--- src/rtl/uart_rx_fsm.sv ---
// uart_rx_fsm: UART receive sequencer owning the oversampling edge/bit counters,
// datapath enables and frame-end status pulses; all outputs are registered.
module uart_rx_fsm #(
  parameter int DATA_LENGTH = 8
) (
  input  logic       CLK_fsm,
  input  logic       RST_fsm,
  input  logic       RX_IN,
  input  logic [5:0] prescale,
  input  logic       PAR_EN,
  input  logic       strt_glitch,
  input  logic       par_err,
  input  logic       stp_err,
  output logic [5:0] edge_cnt,
  output logic [3:0] bit_cnt,
  output logic       dat_samp_en,
  output logic       deser_en,
  output logic       strt_chk_en,
  output logic       par_chk_en,
  output logic       stp_chk_en,
  output logic       data_valid,
  output logic       par_error,
  output logic       framing_error
);
  typedef enum logic [2:0] {IDLE, START, DATA, PARITY, STOP, DONE} state_t;
  localparam logic [3:0] BIT_LAST = 4'(DATA_LENGTH - 1);
  state_t     state_q, state_d;
  logic [5:0] edge_q, edge_d, p_q, p_d;
  logic [3:0] bit_q, bit_d;
  logic       pe_q, pe_d, pf_q, pf_d, sf_q, sf_d;
  logic       last, run;
  assign last = edge_q == p_q - 6'd1;
  assign run = state_q inside {START, DATA, PARITY, STOP};
  assign edge_cnt = edge_q;
  assign bit_cnt = bit_q;
  always_comb begin
    state_d = state_q;
    edge_d = run ? (last ? 6'd0 : edge_q + 6'd1) : 6'd0;
    bit_d = bit_q;
    p_d = p_q;
    pe_d = pe_q;
    pf_d = pf_q;
    sf_d = sf_q;
    case (state_q)
      IDLE: begin
        bit_d = 4'd0;
        if (!RX_IN) begin
          state_d = START;
          p_d = (prescale == 6'd8 || prescale == 6'd16 || prescale == 6'd32) ? prescale : 6'd8;
          pe_d = PAR_EN;
        end
      end
      START: if (last) begin
        state_d = strt_glitch ? IDLE : DATA;
        bit_d = 4'd0;
      end
      DATA: if (last) begin
        bit_d = (bit_q == BIT_LAST) ? 4'd0 : bit_q + 4'd1;
        state_d = (bit_q != BIT_LAST) ? DATA : (pe_q ? PARITY : STOP);
      end
      PARITY: if (last) begin
        pf_d = par_err;
        state_d = STOP;
      end
      STOP: if (last) begin
        sf_d = stp_err;
        state_d = DONE;
      end
      DONE: begin
        state_d = IDLE;
        pf_d = 1'b0;
        sf_d = 1'b0;
      end
      default: state_d = IDLE;
    endcase
  end
  // Enables and pulses are registered from the next state so they align with state_q.
  always_ff @(posedge CLK_fsm or negedge RST_fsm) begin
    if (!RST_fsm) begin
      state_q <= IDLE;
      edge_q <= 6'd0;
      bit_q <= 4'd0;
      p_q <= 6'd8;
      pe_q <= 1'b0;
      pf_q <= 1'b0;
      sf_q <= 1'b0;
      dat_samp_en <= 1'b0;
      deser_en <= 1'b0;
      strt_chk_en <= 1'b0;
      par_chk_en <= 1'b0;
      stp_chk_en <= 1'b0;
      data_valid <= 1'b0;
      par_error <= 1'b0;
      framing_error <= 1'b0;
    end else begin
      state_q <= state_d;
      edge_q <= edge_d;
      bit_q <= bit_d;
      p_q <= p_d;
      pe_q <= pe_d;
      pf_q <= pf_d;
      sf_q <= sf_d;
      dat_samp_en <= state_d inside {START, DATA, PARITY, STOP};
      deser_en <= state_d == DATA;
      strt_chk_en <= state_d == START;
      par_chk_en <= state_d == PARITY;
      stp_chk_en <= state_d == STOP;
      data_valid <= state_d == DONE && !pf_d && !sf_d;
      par_error <= state_d == DONE && pf_d;
      framing_error <= state_d == DONE && sf_d;
    end
  end
endmodule

--- config.mk ---
export PLATFORM = asap7
export DESIGN_NAME = uart_rx_fsm
export DESIGN_NICKNAME = d
export VERILOG_FILES = /design/src/rtl/uart_rx_fsm.sv
export SDC_FILE = /design/constraint.sdc
export NUM_CORES = 1
export LEC_CHECK = 0
export BUFFER_PORTS_ARGS = -buffer_cell BUFx2_ASAP7_75t_R
export CAP_MARGIN = 10
export CORE_ASPECT_RATIO = 1.5
export CORE_MARGIN = 1
export CORE_UTILIZATION = 40
export CORNER = TC
export DETAILED_ROUTE_END_ITERATION = 8
export PLACE_DENSITY = 0.7
export SETUP_SLACK_MARGIN = 40.0
export SLEW_MARGIN = 15
export SYNTH_ARGS = -nofsm -noshare
export SYNTH_HDL_FRONTEND = slang
export SYNTH_SLANG_ARGS = --single-unit
--- constraint.sdc ---
# times in ps, capacitances in fF
create_clock -name CLK_fsm -period 970 [get_ports CLK_fsm]
set_input_delay 242.5 -clock CLK_fsm [delete_from_list [all_inputs] [get_ports CLK_fsm]]
set_output_delay 242.5 -clock CLK_fsm [all_outputs]
set_load 1 [all_outputs]
==> results of run 1 <==
-- cell families (layout without fill, tap and decap cells) --
| group | count (synthesis) | after routing |
|---|---|---|
| adder cells (fa/ha/maj) | 1 | 1 |
| AO/OA/AOI/OAI | 25 | 25 |
| XOR/XNOR | 7 | 7 |
| other | 1 | 26 |
| AND/OR/NAND/NOR | 53 | 53 |
| flip-flops | 26 | 26 |
| buffers and inverters | 35 | 63 |
-- cell type report --
| cell class | count | share of cell area |
|---|---|---|
| timing repair buffer | 30 | 0.08532 |
| inverter | 29 | 0.04949 |
| clock inverter | 1 | 0.002844 |
| multi-input combinational | 86 | 0.3521 |
| tap | 64 | 0.07281 |
| tie | 26 | 0.04437 |
| clock buffer | 3 | 0.008532 |
| sequential | 26 | 0.3845 |
-- sequential cells by signal (all words and copies together) (netlist names), 3 cells and up --
| signal | flops |
|---|---|
| edge_cnt | 6 |
| state_q | 3 |
| p_q | 3 |
| bit_cnt | 4 |
-- placed cells by master, fill, tap and decap left out, types with 3 or more instances in the layout --
cell	n
OAI21x1	4
AND2x2	5
OR3x1	8
AO21x1	8
DFFASRHQNx1	26
AND3x1	9
OR4x1	3
NAND2x1	13
INVx1	29
AND4x1	3
TIEHIx1	26
NOR2x1	5
XNOR2x2	6
OA21x2	5
BUFx2	33
AOI21x1	4
-- worst paths after layout --
kind,slack [ps],end
worst min-delay path,56,bit_cnt[2]
worst min register to register,56,bit_cnt[2]
min in group asynchronous,198,par_chk_en
max in group asynchronous,714,p_q[3]
worst max register to register,590,dat_samp_en
worst max-delay path,540,bit_cnt[0]
-- where the power goes --
group	switching, mW	internal [mW]
sequential	0.000830	0.0207
clock	0.00989	0.00367
combinational	0.00433	0.00366
-- stage by stage --
stage                 util  total power [mW]  cells  hold WS [ps]
global placement    0.5029           0.03028    261         58.70
global route        0.5087           0.04484    265         59.44
floorplan                -           0.02815    173         57.34
finish              0.5087           0.04310    265         56.38
CTS                 0.5087           0.04347    265         57.15
detailed placement  0.5029           0.03035    261         59.65
-- routing by layer --
metal / GRT usage / share of wire
M2: 0.1004 / 0.32
M3: 0.1214 / 0.54
M4: 0.01667 / 0.067
M5: 0.03006 / 0.070
M6: 0 / 0
M7: 0 / 0
==> out/results.txt, run 1 <==
The worst setup path is of the reg -> out kind. After legalization and detailed placement, the total HPWL measured 273.1 µm. The post-placement cell area is 25.34 µm², and the count of cells along the worst register-to-register path is 6. The logs give 0 for the number of max-cap violations and 539.9 ps for the final setup slack of the worst path. The post-CTS setup repair buffer count was 0. The design area was 25.63 µm². By area, the combinational part of the netlist is dominated by simple AND/OR/NAND/NOR gates.

Together, buffers and inverters on the worst path number 2. Once the clock tree was built, the resizer swapped 0 gates to a different size. The final hold violation count was 0.

After detailed routing, the total wire length is 344 µm. In this run, synthesis produced a sequential element count of 26. The final worst-path cycle share is 0.4434. For the largest net degree at the start of global routing, the log shows 27.

Detailed-routing wirelength on M2: 109 µm. After synthesis, the cell types taking the most area are DFFASRHQNx1 48%, INVx1 6.1%, NAND2x1 5.5%. Number of DRC violations after detailed routing: 0. After detailed routing, the average wire length per cell comes to 1.298 µm. Walking the worst path, the cells encountered are INVx1 -> BUFx2. The run gives 0 ps as the sum of negative setup slack. The path class of the tightest hold or removal check is reg -> reg.

For this run the aggregate overflow at the end of global routing stands at 0. Wire segments on M4 add up to 23 µm in the final route. The family with the most delay on the worst path is flip-flops.

The sequential cells in the finished layout cover a total of 9.856 µm². The initial cell density of the core is 0.4103, and the overall track demand over capacity in global routing is 0.05518. Setup repair after global routing left no endpoint under its margin. Clock tree synthesis selected as its root buffer the cell BUFx2.

For this design, the sink count on the clock tree is 26. The layout has 302 filler cells. Startpoint of the worst register-to-register path: edge_cnt[0].

The adder and majority gate portion of the synthesized area is 0.006347. For the worst setup path, the data arrival time is 188 ps. The relative slew slack is 0.4030, and the largest stage delay on the critical path is 82 ps.

The tools report the core region area as 50.39 µm². The critical path starts at bit_cnt[0]. The synthesized netlist occupies a cell area of 20.67 µm².

The final route contains 1404 vias. In this run the worst path has a maximum fanout of 5. In the final layout, the multi-input gates occupy 9.025 µm². The nature of the critical path endpoint is an output pin. The pre-CTS worst setup slack came out at 571.1 ps. For this design the top-level I/O count stands at 31. Across the routed clock network, the largest skew measured is 6.192 ps. The detailed router finished its first iteration with 39 violations. The fraction of final layout cells sized beyond drive strength 1 was 0.2886.

The number of cell rows is 32, and the source-to-sink clock delay at the later pin of the worst-skew pair is 52 ps. The basic-gate share of the synthesized area counting and, or, nand and nor cells works out to 0.2454. By count the netlist is led by 29 x INVx1, 26 x DFFASRHQNx1, 13 x NAND2x1. For the depth of the CTS H-tree, the log shows 1. The worst setup path is launched from a register. For the leakage power of the design, the log shows 16.71 nW. The area share of the largest cell type after synthesis was 0.4767; the number of cells on the critical path was 2. In the final design database the tool counted 215 nets.

Dividing the detail-routed via count by the number of cells gives 5.298. Synthesis produced a netlist whose cell count is 148. The post-route minimum period works out to 430.1 ps. The first TritonRoute pass finished after 2 iterations. Summed over all nets, wire length on M3 after detailed routing comes to 187 µm. The run gives 2 as the largest buffer count on any clock path. The count of nets left with antenna violations once routing finished came out at 0.

Power spread over the standard cell area amounts to 1681 nW/µm². The tools report the number of global-route vias before repair as 1390. Xor and xnor area share after synthesis: 0.05430.

For the placer's final routability congestion estimate, the log shows 0.4933. Summed over all instances, the cell type with the most area after synthesis is DFFASRHQNx1. The count of buffers added on input and output ports is 30. The final-report setup violation count is 0. TritonCTS built the clock tree. From bottom edge to top edge, the die measures 10.81 µm. 0 antenna diodes ended up in the layout.

The part of the Yosys area used for sequential elements is 0.4767. The count of hold buffers inserted by post-cts repair is 0, and the synthesized area divided by synthesized cell count is 0.1397 µm². The share of the synthesized area in compound gates (AO/OA/AOI/OAI) works out to 0.1305. The library cell with the highest instance count after synthesis is INVx1. Counting distinct cell types in the post-synthesis netlist gives 28. IR analysis of the VDD net gives a maximum drop of 1.026 mV.

In this run, CTS created clock tree buffers numbering 3. Based on the critical path, the design can be clocked at up to 2325 MHz. The worst hold path begins at bit_cnt[2].

The count of cells along the worst hold path came out at 1. The tools report the max-slew violation total from the final report as 0. The die covers 85.04 µm². The standard cell with the maximum stage delay on the critical path was DFFASRHQNx1. The run finished with clean final reports. The area growth from synthesis to layout was 23.98%; the number of warnings issued by yosys was 1.

The first global-routing pass estimated 592 µm of wire. After clock tree synthesis, the clock-pin slew on the worst setup and hold paths is 43 ps. Among all flip-flop cells after synthesis, the most frequent one is DFFASRHQNx1.

Share of flip-flops with an asynchronous set or reset: 1.000. For the worst setup path, the data required time is 728 ps. The floorplan step set the die width to 7.870 µm.

The transition time of the tightest slew-check pin is 191.0 ps.
(Power assumes the default switching activity.)
==> run 2, diff against run 1 <==
--- a/config.mk
+++ b/config.mk
@@ -12,7 +12,7 @@
 export CORE_UTILIZATION = 40
 export CORNER = TC
 export DETAILED_ROUTE_END_ITERATION = 8
-export PLACE_DENSITY = 0.7
+export PLACE_DENSITY = 0.73
 export SETUP_SLACK_MARGIN = 40.0
 export SLEW_MARGIN = 15
 export SYNTH_ARGS = -nofsm -noshare
==> constraint.sdc (replaced) <==
# times in ps, capacitances in fF
create_clock -name CLK_fsm -period 360 [get_ports CLK_fsm]
set_input_delay 90 -clock CLK_fsm [delete_from_list [all_inputs] [get_ports CLK_fsm]]
set_output_delay 90 -clock CLK_fsm [all_outputs]
set_load 1 [all_outputs]
==> run 2 against run 1 <==
Net effect:
- combinational power grew to 2.8 times the previous value
- final cell count increased by 3.8%
- via count up 2.6%
- sequential share of layout area fell by 1.4 points
- largest cell class unchanged
- highest routed layer unchanged
==> out/results.txt, run 2 (synthesized netlist as in run 1, its figures left out) <==
Net count reported at finish: 225 (+4.7%). For the largest vdd supply drop, the log shows 2.482 mV (+140%). The run gives 344 µm (unchanged) as the total wire length. Setup repair after global routing could not meet its margin everywhere.

The total die area was 85.04 µm² (unchanged). Clock root buffer master: BUFx2. The number of CTS-inserted buffers was 3 (unchanged); the data arrival time at the worst-slack endpoint was 359 ps (+171 ps). The peak fanout along the critical path is 6 (+1), and the count of cells along the worst register-to-register path is 7 (+1). STA classifies the critical path endpoint as a register. The length of the first detailed-routing pass in iterations is 2 (unchanged), and the overall track demand over capacity in global routing is 0.05225 (-0.002932).

The number of ports placed on the die boundary is 31 (unchanged), and the final worst-path cycle share is 0.8804. The tools report the number of max-cap violations as 0 (unchanged). The number of global-route vias before repair was 1391 (+0.072%).

Via density per instance: 5.236 (-1.2%). For the remaining antenna violation count, the log shows 0 (unchanged). The number of cells on the critical path works out to 7 (+5). Family with the most delay on the worst path: simple AND/OR/NAND/NOR gates. Clock tree skew after final layout: 6.215 ps (+0.02251 ps). The per-cell routed wire length is 1.251 µm (-3.6%).

The top achievable clock speed was 3155 MHz; the depth of the CTS H-tree was 1 (unchanged). For the detailed-routing wirelength on M2, the log shows 116 µm (+6.4%). The top cell types in the final layout, fill and taps aside, are 33 x BUFx2, 29 x INVx1, 26 x DFFASRHQNx1, 26 x TIEHIx1, 12 x NAND2x1.

The clock sink count was 26 (unchanged). The number of antenna repair diodes is 0 (unchanged), and the post-route minimum period is 317.0 ps. The wire length on M3 was 183 µm (-2.1%). Final hold slack: 45.63 ps (-10.74 ps).

The run finished with clean final reports. The source-to-sink clock delay at the later pin of the worst-skew pair was 53 ps (about the same); the number of DRC markers after the initial detailed-route iteration was 21 (-46%). The run gives 0 (unchanged) as the final-report setup violation count. Number of vias after detailed routing: 1440 (+2.6%). The most critical setup path has its startpoint at edge_cnt[4]. The tools report the detailed-placement wirelength estimate as 275 µm (+0.70%).

Most common cell after layout, fill and taps aside: BUFx2. The run gives 0 (unchanged) as the number of DRC violations after detailed routing. The max-slew violation total from the final report is 0 (unchanged). The reg2reg setup slack was 43 ps (-547 ps); the number of cell rows was 32 (unchanged). TritonCTS built the clock tree. For the core region area, the log shows 50.39 µm² (unchanged).

The standard cell with the maximum stage delay on the critical path was DFFASRHQNx1. Critical register-to-register path endpoint: deser_en. The placer's final routability congestion estimate is 0.4834 (-2.0%).

The critical path is of the reg -> reg type. The largest buffer count on any clock path is 2 (unchanged), and the height of the die is 10.81 µm (unchanged). The number of input and output port buffers inserted is 30 (unchanged). The detailed router used layers up to and including M5. The worst register-to-register path begins at edge_cnt[4]. The leakage power of the design came out at 18.70 nW (+12%). For the final hold violation count, the log shows 0 (unchanged). The flip-flop count of the largest register, all copies and words added is 6 (unchanged). The area growth from synthesis to layout came out at 28.49%. The worst hold path class was in -> reg. The total power divided by cell area is 4388 nW/µm² (+160%). The die boundary width is 7.870 µm (unchanged). The clock edge transition at the registers on the reported setup and hold paths works out to 46 ps (+3 ps). For the sum of negative setup slack, the log shows 0 ps (unchanged). The wire length on M4 is 22 µm (-4.3%), and the count of hold buffers inserted by post-cts repair is 0 (unchanged). The first-pass GRT wire length is 569 µm (-3.9%), and the initial cell density of the core is 0.4103 (unchanged). The largest net degree at the start of global routing is 27 (unchanged), and the buffer and inverter count on the worst path is 1 (-1). The fraction of final layout cells sized beyond drive strength 1 came out at 0.3270 (+0.03846). Traced cell by cell, the critical path runs through XNOR2x2 -> OR3x1 -> AOI211x1 -> BUFx3 -> AND4x1 -> OA21x2 -> AND3x4. Largest stage delay on the critical path: 79 ps (-4 ps). The post-cts gate resize count was 0 (unchanged); the global-route congestion overflow total was 0 (unchanged). The relative slew slack is 0.6485 (+0.2455), and the number of fill cells in the layout is 283 (-6.3%). Transition time of the tightest slew-check pin: 112.5 ps (-78.56 ps). The tools report the startpoint type of the worst setup path as a register.

The run gives 402 ps (-326 ps) as the required time of the critical path. In this run the worst setup path terminates at deser_en.
run 2: layer usage:
layer / up-vias / global-route usage
M4: 22 / 0.01313
M1: 574 / -
M5: 0 / 0.02700
M2: 780 / 0.09626
M3: 64 / 0.1169
M7: - / 0
M6: 0 / 0
run 2: layout make-up:
| class | count | area (µm²) | area share |
|---|---|---|---|
| clock buffer | 3 | 0.2187 | 0.008233 |
| clock inverter | 1 | 0.07290 | 0.002744 |
| inverter | 29 | 1.268 | 0.04775 |
| multi-input combinational | 86 | 9.083 | 0.3419 |
| sequential | 26 | 9.856 | 0.3710 |
| tap | 64 | 1.866 | 0.07025 |
| tie | 26 | 1.137 | 0.04281 |
| timing repair buffer | 40 | 3.062 | 0.1153 |
run 2: power by group:
group	internal (mW)	switching (mW)	total [mW]	leakage (nW)
Sequential	0.0558	0.00216	0.0580	4.05
Combinational	0.0103	0.0119	0.0222	14.4
Clock	0.00990	0.0265	0.0364	0.281
run 2: worst min path at each step:
stage	start	endpoint	slack (ps)	cells after the start
floorplan	bit_cnt[2]	bit_cnt[2]	57	1
global placement	bit_cnt[2]	bit_cnt[2]	60	1
detailed placement	bit_cnt[2]	bit_cnt[2]	60	1
CTS	stp_err	framing_error	45	2
global route	stp_err	framing_error	44	2
finish	stp_err	framing_error	46	2
run 2: timing repair:
action | CTS | global route
pin swaps | 1 | 4
setup buffers | 5 | 2
endpoints found under the setup margin | 6 | 2
run 2: stage by stage:
stage	instance area (µm²)	power (mW)	util	std cells	worst slack, ps
final	26.56	0.1166	0.5272	275	43.04
after global routing	26.56	0.1208	0.5272	275	37.44
after CTS	26.39	0.1171	0.5237	273	44.94
after detailed placement	25.66	0.08196	0.5093	264	28.96
after global placement	25.66	0.08180	0.5093	264	30.67
after floorplan	21.88	0.07616	-	173	28.48
run 2: worst register-to-register path: stages (launching register included):
cell and delay (ps):
DFFASRHQNx1 79, XNOR2x2 45, OR3x1 31, AOI211x1 36, BUFx3 30, AND4x1 30, OA21x2 28, AND3x4 26
